<file path="src/rtl/asymm_concat_fwft_fifo_if.sv">
// Bus bundle for the width-asymmetric concat FIFO: narrow write side, wide FWFT read side.
// Handshake: a write transfers on a rising edge where wr_en=1 and full=0; a read pops on a
// rising edge where rd_en=1 and empty=0; rd_data is valid exactly while empty=0.
interface asymm_concat_fwft_fifo_if #(
  parameter int WR_W = 8,
  parameter int RD_W = 32
);
  logic            wr_en;
  logic [WR_W-1:0] wr_data;
  logic            full;
  logic            rd_en;
  logic [RD_W-1:0] rd_data;
  logic            empty;
  logic            has_data;

  modport master (
    output wr_en, wr_data, rd_en,
    input  full, rd_data, empty, has_data
  );

  modport slave (
    input  wr_en, wr_data, rd_en,
    output full, rd_data, empty, has_data
  );
endinterface

</file>
<file path="src/rtl/asymm_concat_fwft_fifo.sv">
// Single-clock FIFO packing R narrow writes (first write in lane 0) into one wide word,
// with a first-word-fall-through output register in front of the wide memory.
module asymm_concat_fwft_fifo #(
  parameter int WR_WIDTH_BYTES   = 1,
  parameter int WR_ADDR_WIDTH    = 4,
  parameter int WIDTH_RATIO_LOG2 = 2,
  parameter int RESERVE          = 0
) (
  input  logic                    clk,
  input  logic                    rst_n,
  asymm_concat_fwft_fifo_if.slave bus
);
  localparam int W       = 8 * WR_WIDTH_BYTES;
  localparam int R       = 1 << WIDTH_RATIO_LOG2;
  localparam int LW      = WIDTH_RATIO_LOG2;
  localparam int AW      = WR_ADDR_WIDTH - WIDTH_RATIO_LOG2;
  localparam int PW      = AW + 1;
  localparam int DEPTH_W = 1 << AW;
  localparam int LIMIT   = DEPTH_W + 1 - RESERVE;

  logic [R-2:0][W-1:0] lane_q, lane_d;
  logic [LW-1:0]       lane_cnt_q, lane_cnt_d;
  logic [PW-1:0]       wr_ptr_q, wr_ptr_d;
  logic [PW-1:0]       rd_ptr_q, rd_ptr_d;
  logic [R*W-1:0]      out_q, out_d;
  logic                out_valid_q, out_valid_d;
  logic [R*W-1:0]      mem_q [DEPTH_W];

  logic [R*W-1:0] wide_word;
  logic [PW-1:0]  mem_count;
  logic [PW:0]    wide_count;
  logic           mem_empty;
  logic           full;
  logic           wr_accept;
  logic           pop;
  logic           complete;
  logic           load;

  always_comb begin
    mem_count  = wr_ptr_q - rd_ptr_q;
    mem_empty  = (mem_count == '0);
    // Occupancy counts the output register too, so a completing write can never overflow.
    wide_count = {1'b0, mem_count} + {{PW{1'b0}}, out_valid_q};
    full       = (wide_count >= (PW+1)'(LIMIT));
    wr_accept  = bus.wr_en && !full;
    pop        = bus.rd_en && out_valid_q;
    complete   = wr_accept && (lane_cnt_q == LW'(R - 1));
    load       = (!out_valid_q || pop) && !mem_empty;

    wide_word = '0;
    for (int k = 0; k < R - 1; k++) begin
      wide_word[k*W +: W] = lane_q[k];
    end
    wide_word[(R-1)*W +: W] = bus.wr_data;

    lane_d = lane_q;
    for (int k = 0; k < R - 1; k++) begin
      if (wr_accept && (lane_cnt_q == LW'(k))) begin
        lane_d[k] = bus.wr_data;
      end
    end
    lane_cnt_d = wr_accept ? lane_cnt_q + LW'(1) : lane_cnt_q;

    wr_ptr_d = complete ? wr_ptr_q + PW'(1) : wr_ptr_q;

    out_d       = out_q;
    out_valid_d = out_valid_q;
    rd_ptr_d    = rd_ptr_q;
    if (load) begin
      out_d       = mem_q[rd_ptr_q[AW-1:0]];
      out_valid_d = 1'b1;
      rd_ptr_d    = rd_ptr_q + PW'(1);
    end else if (pop) begin
      out_valid_d = 1'b0;
    end
  end

  always_ff @(posedge clk or negedge rst_n) begin
    if (!rst_n) begin
      lane_q      <= '0;
      lane_cnt_q  <= '0;
      wr_ptr_q    <= '0;
      rd_ptr_q    <= '0;
      out_q       <= '0;
      out_valid_q <= 1'b0;
    end else begin
      lane_q      <= lane_d;
      lane_cnt_q  <= lane_cnt_d;
      wr_ptr_q    <= wr_ptr_d;
      rd_ptr_q    <= rd_ptr_d;
      out_q       <= out_d;
      out_valid_q <= out_valid_d;
    end
  end

  // Storage array is deliberately left out of reset; the pointers alone define validity.
  always_ff @(posedge clk) begin
    if (complete) begin
      mem_q[wr_ptr_q[AW-1:0]] <= wide_word;
    end
  end

  assign bus.full     = full;
  assign bus.empty    = !out_valid_q;
  assign bus.rd_data  = out_valid_q ? out_q : '0;
  assign bus.has_data = out_valid_q || !mem_empty || (lane_cnt_q != '0);
endmodule

</file>
<file path="src/flat_wrapper.sv">
// flat-port wrapper written by rule: the top's interface ports become plain ports
module asymm_concat_fwft_fifo_flat 
#(
  parameter int WR_WIDTH_BYTES   = 1,
  parameter int WR_ADDR_WIDTH    = 4,
  parameter int WIDTH_RATIO_LOG2 = 2,
  parameter int RESERVE          = 0
)
  (clk, rst_n, bus_wr_en, bus_wr_data, bus_rd_en, bus_full, bus_rd_data, bus_empty, bus_has_data);
  asymm_concat_fwft_fifo_if #(.WR_W(8), .RD_W(32)) bus_i ();
  input  logic clk;
  input  logic rst_n;
  input wire logic [$bits(bus_i.wr_en)-1:0] bus_wr_en;
  input wire logic [$bits(bus_i.wr_data)-1:0] bus_wr_data;
  input wire logic [$bits(bus_i.rd_en)-1:0] bus_rd_en;
  output wire logic [$bits(bus_i.full)-1:0] bus_full;
  output wire logic [$bits(bus_i.rd_data)-1:0] bus_rd_data;
  output wire logic [$bits(bus_i.empty)-1:0] bus_empty;
  output wire logic [$bits(bus_i.has_data)-1:0] bus_has_data;
  assign bus_i.wr_en = bus_wr_en;
  assign bus_i.wr_data = bus_wr_data;
  assign bus_i.rd_en = bus_rd_en;
  assign bus_full = bus_i.full;
  assign bus_rd_data = bus_i.rd_data;
  assign bus_empty = bus_i.empty;
  assign bus_has_data = bus_i.has_data;
  asymm_concat_fwft_fifo #(.WR_WIDTH_BYTES(WR_WIDTH_BYTES), .WR_ADDR_WIDTH(WR_ADDR_WIDTH), .WIDTH_RATIO_LOG2(WIDTH_RATIO_LOG2), .RESERVE(RESERVE)) u_core (.clk(clk), .rst_n(rst_n), .bus(bus_i));
endmodule
</file>
<file path="config.mk">
export PLATFORM = asap7
export DESIGN_NAME = asymm_concat_fwft_fifo_flat
export DESIGN_NICKNAME = d
export VERILOG_FILES = /design/src/rtl/asymm_concat_fwft_fifo_if.sv /design/src/rtl/asymm_concat_fwft_fifo.sv /design/src/flat_wrapper.sv
export SDC_FILE = /design/constraint.sdc
export NUM_CORES = 1
export LEC_CHECK = 0
export BUFFER_PORTS_ARGS = -buffer_cell BUFx2_ASAP7_75t_R
export CELL_PAD_IN_SITES_DETAIL_PLACEMENT = 2
export CELL_PAD_IN_SITES_GLOBAL_PLACEMENT = 2
export CORE_MARGIN = 1
export CORE_UTILIZATION = 40
export CORNER = BC
export CTS_BUF_LIST = BUFx8_ASAP7_75t_R
export DETAILED_ROUTE_END_ITERATION = 10
export PLACE_DENSITY = 0.75
export SYNTH_ARGS = -nofsm -noshare
export SYNTH_HDL_FRONTEND = slang
export SYNTH_SLANG_ARGS = --single-unit
</file>
<file path="constraint.sdc">
# times in ps, capacitances in fF
create_clock -name clk -period 260 [get_ports clk]
set_input_delay 13 -clock clk [delete_from_list [all_inputs] [get_ports clk]]
set_output_delay 13 -clock clk [all_outputs]
set_load 2 [all_outputs]
</file>
==> summary.txt, run 1 <==
first-pass GRT wire length -> 4933 um
final setup margin -> 3.805 ps
fin crit share -> 98.54%
status -> complete, no violations
Post-route DRC -> 0
hold path cells -> 4
port bufs -> 46
gpl congestion -> 0.5394
Max rail drop VDD -> 0.01217 V
cells after synthesis -> 983
Nets -> 1113
Seq pwr share -> 38.9%
Crit-path slowest cell -> OA211x2
crit-path max cell delay -> 60 ps
Hold Crit Class -> in2reg
most frequent cells in the layout -> INVx1 (129), DFFHQNx1 (128), AND3x1 (99)
Routed wire per std cell -> 2.589 um
Avg Synthesized Cell Area -> 0.1369 um2
Via density -> 7.487
die width -> 20.34 um
switching share of power -> 39.61%
share of layout cells above drive strength 1 -> 27.92%
Die Y -> 20.34 um
Buf+Inv Stages, Crit Path -> 2
setup_tns -> 0 ps
Slew HR -> 25.88%
Final min period -> 256.2 ps
overall global routing resource usage -> 9.640%
sequential element share of the synthesized area -> 46.06%
clock-pin slew on the worst setup and hold paths -> 17 ps
mapped cell area -> 134.5 um2
PwrDens -> 42450 mW/mm2
CP Capture Type -> flop
worst-path cell chain -> BUFx6f -> BUFx6f -> OA211x2 -> OR3x1 -> OA21x2
max cap viols -> 0
Worst path top cell family by delay -> compound AO/OA/AOI/OAI gates
Yosys warnings -> 1
critical path class -> reg2reg
worst-margin pin slew -> 237.2 ps
Layout Skew -> 4.860 ps
worst reg2reg endpoint -> u_core.out_q[27]$_DFFE_PN0P_
Area growth, synth to finish -> 10.34%
router iterations before antenna repair -> 4
Top cell by count, worst path -> BUFx6f
worst slack, placed -> 10.41 ps
WHS -> 1.924 ps
P_int -> 3806 uW
Clk pwr share -> 12.8%
DR iter-0 viols -> 172
CTS Sinks -> 193
R2R Setup Slk -> 4 ps
placed insts -> 1184
H-tree depth -> 4
Starting Density -> 40.63%
count of different cell masters after synthesis -> 38
Psw -> 2496 uW
Combinational Power Share -> 48.3%
Leakage -> 0.08670 uW
CTS buffer count -> 17
crit path DAT -> 303 ps
CORE AREA -> 331.2 um2
IO Pins -> 47
DRT Wirelength -> 3231 um
Routed Antenna Nets -> 0
largest net degree at the start of global routing -> 85
Row Count -> 67
reg2reg start -> u_core.rd_ptr_q[1]$_DFFE_PN0P_
Fin. Hold Viols -> 0
Hold EP -> u_core.mem_q[3][30]$_DFFE_PP_
Register-to-Register Path Depth -> 5
Layout Cells excl Fill -> 1248
Yosys reg bits -> 193
clk buf depth -> 2
Worst Path Required -> 306 ps
Setup violations, final -> 0
CTS Root Cell -> BUFx8
number of diodes -> 0
post-DP HPWL -> 2087 um
via count -> 9344
Clock Latency Late Sink -> 52 ps
die footprint -> 413.7 um2
commonest non-fill, non-tap cell in the layout -> INVx1
number of global-route vias before repair -> 8757
fmax -> 3903 MHz
critical path launch point type -> flop
GRT overflow -> 0
Final Slew Violations -> 0
RSZ-0062 raised after global routing -> false
Hold Startpoint -> bus_wr_data[6]
fill count -> 2108
CTS tree -> done
CP max FO -> 84
==> metal layers <==
metal	global-route usage (%)	vias up	wire [um]
M7	0	-	0
M6	0	0	0
M5	2.005	0	56
M4	1.420	54	173
M3	20.18	350	1622
M2	23.15	5465	1379
M1	-	3475	-
==> synth_stat cells <==
cell type | number | area share [%]
INVx1 | 130 | 4.2
DFFHQNx1 | 128 | 28
AND3x1 | 99 | 6.4
AOI21x1 | 97 | 8.4
NAND2x1 | 82 | 5.3
DFFASRHQNx1 | 65 | 18
OA211x2 | 64 | 5.5
BUFx2 | 55 | 3.0
OA21x2 | 50 | 3.8
AND4x1 | 42 | 3.2
OR3x1 | 36 | 2.3
NOR2x1 | 34 | 2.2
AO21x2 | 24 | 1.8
AO21x1 | 19 | 1.2
BUFx6f | 10 | 1.1
BUFx3 | 7 | 0.46
BUFx12f | 6 | 1.2
AND2x2 | 5 | 0.33
XNOR2x2 | 5 | 0.60
XOR2x2 | 3 | 0.36
AO31x2 | 2 | 0.35
BUFx4f | 2 | 0.17
NAND3x1 | 2 | 0.24
XNOR2x1 | 2 | 0.26
AND3x4 | 1 | 0.15
AO22x1 | 1 | 0.098
AO22x2 | 1 | 0.11
AO32x1 | 1 | 0.087
AOI22x1 | 1 | 0.11
INVx3 | 1 | 0.054
INVx4 | 1 | 0.065
NAND2x2 | 1 | 0.11
NAND3x2 | 1 | 0.22
OA31x2 | 1 | 0.16
OR2x2 | 1 | 0.065
OR3x2 | 1 | 0.076
OR5x1 | 1 | 0.087
TIEHIx1 | 1 | 0.033
==> tightest hold or removal path, cell delays in order <==
cell and delay [ps]:
BUFx2 10, BUFx2 16, AND3x1 12, AO21x2 14
==> sequential cells by signal, summed over array words and instances, names as in the netlist <==
register	count
u_core.wr_ptr_q	3
u_core.rd_ptr_q	3
u_core.mem_q	128
u_core.lane_q	24
u_core.out_valid_q	1
u_core.lane_cnt_q	2
u_core.out_q	32
==> power groups by stage <==
stage | clock network [uW] | registers, uW | logic [uW]
floorplan | 0 | 2420 | 2740
global placement | 0 | 2510 | 2900
detailed placement | 0 | 2510 | 2930
CTS | 814 | 2460 | 3010
global route | 843 | 2490 | 3200
finish | 807 | 2450 | 3040
==> worst max-delay path by stage <==
stage,endpoint,slack (ps),from,cells past startpoint
CTS,bus_full,2,u_core.rd_ptr_q[1]$_DFFE_PN0P_,8
global placement,u_core.mem_q[3][28]$_DFFE_PP_,11,u_core.wr_ptr_q[1]$_DFFE_PN0P_,7
floorplan,u_core.mem_q[0][24]$_DFFE_PP_,38,u_core.rd_ptr_q[0]$_DFFE_PN0P_,8
global route,bus_full,2,u_core.rd_ptr_q[1]$_DFFE_PN0P_,8
finish,u_core.out_q[27]$_DFFE_PN0P_,4,u_core.rd_ptr_q[1]$_DFFE_PN0P_,5
detailed placement,u_core.mem_q[3][28]$_DFFE_PP_,10,u_core.wr_ptr_q[1]$_DFFE_PN0P_,7
==> per-stage QoR <==
stage	power [uW]	util [%]	cell area, um2
final	6302	44.83	148.5
after global routing	6526	44.83	148.5
after CTS	6285	44.74	148.2
after detailed placement	5441	42.51	140.8
after global placement	5405	42.51	140.8
after floorplan	5161	-	137.3
==> layout make-up <==
type | count | area, um2 | share of cell area, %
clock buffer | 17 | 2.974 | 2.004
clock inverter | 15 | 1.968 | 1.326
inverter | 132 | 5.861 | 3.948
multi-input combinational | 577 | 58.84 | 39.64
sequential | 193 | 61.97 | 41.74
tap | 134 | 3.907 | 2.632
tie | 65 | 2.843 | 1.915
timing repair buffer | 115 | 10.09 | 6.796
==> cells by family after synthesis <==
kind of cell           after synthesis  synth area share (%)
AND/OR/NAND/NOR                    306                 20.77
AO/OA/AOI/OAI                      261                 21.72
buffers and inverters              212                 10.21
flip-flops                         193                 46.06
XOR/XNOR                            10                 1.214
other                                1               0.03251
==> what timing repair did <==
action	4_1_cts	5_1_grt
setup endpoints to repair	1	23
hold buffers	24	0
gates resized for setup	4	4
endpoints found under the hold margin	76	0
setup buffers	6	2
pin swaps	0	1
cloned	0	0
Note: power is estimated with default switching activity, not from simulation.
==> inputs of run 2 (changes only) <==
--- a/constraint.sdc
+++ b/constraint.sdc
@@ -4,2 +4,2 @@
 set_output_delay 13 -clock clk [all_outputs]
-set_load 2 [all_outputs]
+set_load 10 [all_outputs]
==> summary.txt, run 2 (synthesized netlist as in run 1, its figures left out) <==
status -> finished with violations
violated checks -> negative setup slack
max cap viols -> 0
router iterations before antenna repair -> 3
DP Area -> 140.4 um2
worst slack, placed -> 6.912 ps
Row Count -> 67
Post-route DRC -> 0
Hold EP -> u_core.mem_q[3][26]$_DFFE_PP_
Final min period -> 261.7 ps
fmax -> 3821 MHz
number of diodes -> 0
Die Y -> 20.34 um
DRT Wirelength -> 3255 um
P_int -> 3812 uW
Starting Density -> 40.63%
Routed Antenna Nets -> 0
CTS Sinks -> 193
Hold Startpoint -> bus_wr_data[2]
Leakage -> 0.08590 uW
overall global routing resource usage -> 9.613%
PwrDens -> 45580 mW/mm2
port bufs -> 46
Hold Crit Class -> in2reg
die width -> 20.34 um
Max rail drop VDD -> 0.01191 V
GRT overflow -> 0
Combinational Power Share -> 51.7%
Layout Skew -> 4.632 ps
final setup margin -> -1.714 ps
Psw -> 2924 uW
worst-margin pin slew -> 220.1 ps
R2R Setup Slk -> -2 ps
CP Capture Type -> flop
Nets -> 1108
CTS Root Cell -> BUFx8
Via density -> 7.522
CORE AREA -> 331.2 um2
CTS tree -> done
Area growth, synth to finish -> 9.840%
CP max FO -> 83
Slew HR -> 31.23%
Final Power -> 6736 uW
CTS buffer count -> 17
Worst Path Required -> 308 ps
RSZ-0062 raised after global routing -> false
worst reg2reg endpoint -> u_core.out_q[10]$_DFFE_PN0P_
Fin. Hold Viols -> 0
H-tree depth -> 4
largest net degree at the start of global routing -> 84
WHS -> 1.336 ps
most frequent cells in the layout -> INVx1 (130), DFFHQNx1 (128), AND3x1 (99)
share of layout cells above drive strength 1 -> 27.50%
post-DP HPWL -> 2055 um
Final Slew Violations -> 0
Clock Latency Late Sink -> 51 ps
IO Pins -> 47
first-pass GRT wire length -> 4895 um
commonest non-fill, non-tap cell in the layout -> INVx1
Layout Cells excl Fill -> 1243
clock-pin slew on the worst setup and hold paths -> 17 ps
hold path cells -> 4
crit path DAT -> 310 ps
via count -> 9350
Seq pwr share -> 36.3%
switching share of power -> 43.41%
final instance area -> 147.8 um2
number of global-route vias before repair -> 8738
Register-to-Register Path Depth -> 6
fill count -> 2074
clk buf depth -> 2
Clk pwr share -> 11.9%
Routed wire per std cell -> 2.619 um
critical path launch point type -> flop
Setup violations, final -> 4
critical path class -> reg2reg
Largest register FFs -> 128
gpl congestion -> 0.5330
DR iter-0 viols -> 243
placed insts -> 1182
die footprint -> 413.7 um2
fin crit share -> 100.7%
reg2reg start -> u_core.rd_ptr_q[1]$_DFFE_PN0P_
[run 2: cell count changes in the layout (fill, tap and decap cells not counted), moves of 2 or more]
cell | previous run | this run
BUFx6f | 15 | 12
INVx3 | 2 | 4
BUFx2 | 70 | 67
INVx4 | 6 | 4
CKINVDCx5p33 | 2 | 0
[run 2: repair_timing]
item / CTS / global route
hold buffers: 20 / 2
endpoints found under the setup margin: 1 / 1
gates resized for setup: 6 / 5
pin swaps: 1 / 1
hold endpoints to repair: 75 / 3
setup buffers: 6 / 1
[run 2: routing by layer]
metal  vias to the layer above  GRT usage (%)  routed length (um)
M3                         355          20.40                1623
M4                          38          1.751                 188
M2                        5494          22.75                1395
M5                           0          1.649                  48
M6                           0              0                   0
M1                        3463              -                   -
M7                           -              0                   0
[run 2: cell type report]
class | instances | area [um2] | area share, %
well taps | 134 | 3.907 | 2.644
multi-input cells | 577 | 58.93 | 39.88
flip-flops and latches | 193 | 61.97 | 41.93
tie cells | 65 | 2.843 | 1.924
repair buffers | 110 | 9.521 | 6.442
clock buffers | 18 | 3.149 | 2.131
inverters | 132 | 5.876 | 3.976
clock inverters | 14 | 1.589 | 1.075
[run 2: critical path, cell delays in order, from the launching register on]
cell and delay, ps:
DFFASRHQNx1 43, BUFx6f 18, BUFx3 14, BUFx6f 22, OA211x2 57, OR3x1 24
OA21x2 14
[run 2: power by group through the flow]
| stage | clock, uW | combinational, uW | sequential (uW) |
|---|---|---|---|
| after CTS | 812 | 3470 | 2450 |
| after global placement | 0 | 3330 | 2500 |
| after detailed placement | 0 | 3360 | 2500 |
| final | 804 | 3490 | 2450 |
| after global routing | 839 | 3620 | 2480 |
| after floorplan | 0 | 3160 | 2430 |
[run 2: how the worst max path moves through the flow]
stage,startpoint,end
CTS,u_core.rd_ptr_q[0]$_DFFE_PN0P_,bus_full
floorplan,u_core.out_valid_q$_DFFE_PN0P_,u_core.mem_q[0][24]$_DFFE_PP_
global placement,u_core.wr_ptr_q[1]$_DFFE_PN0P_,u_core.mem_q[3][28]$_DFFE_PP_
detailed placement,u_core.wr_ptr_q[1]$_DFFE_PN0P_,u_core.mem_q[3][28]$_DFFE_PP_
global route,u_core.rd_ptr_q[0]$_DFFE_PN0P_,bus_full
finish,u_core.rd_ptr_q[1]$_DFFE_PN0P_,u_core.out_q[10]$_DFFE_PN0P_
[run 2: through the flow]
stage               utilization [%]  setup TNS [ps]
finish                        44.63          -4.985
global route                  44.63               0
CTS                           44.49               0
detailed placement            42.39               0
global placement              42.39               0
floorplan                         -               0
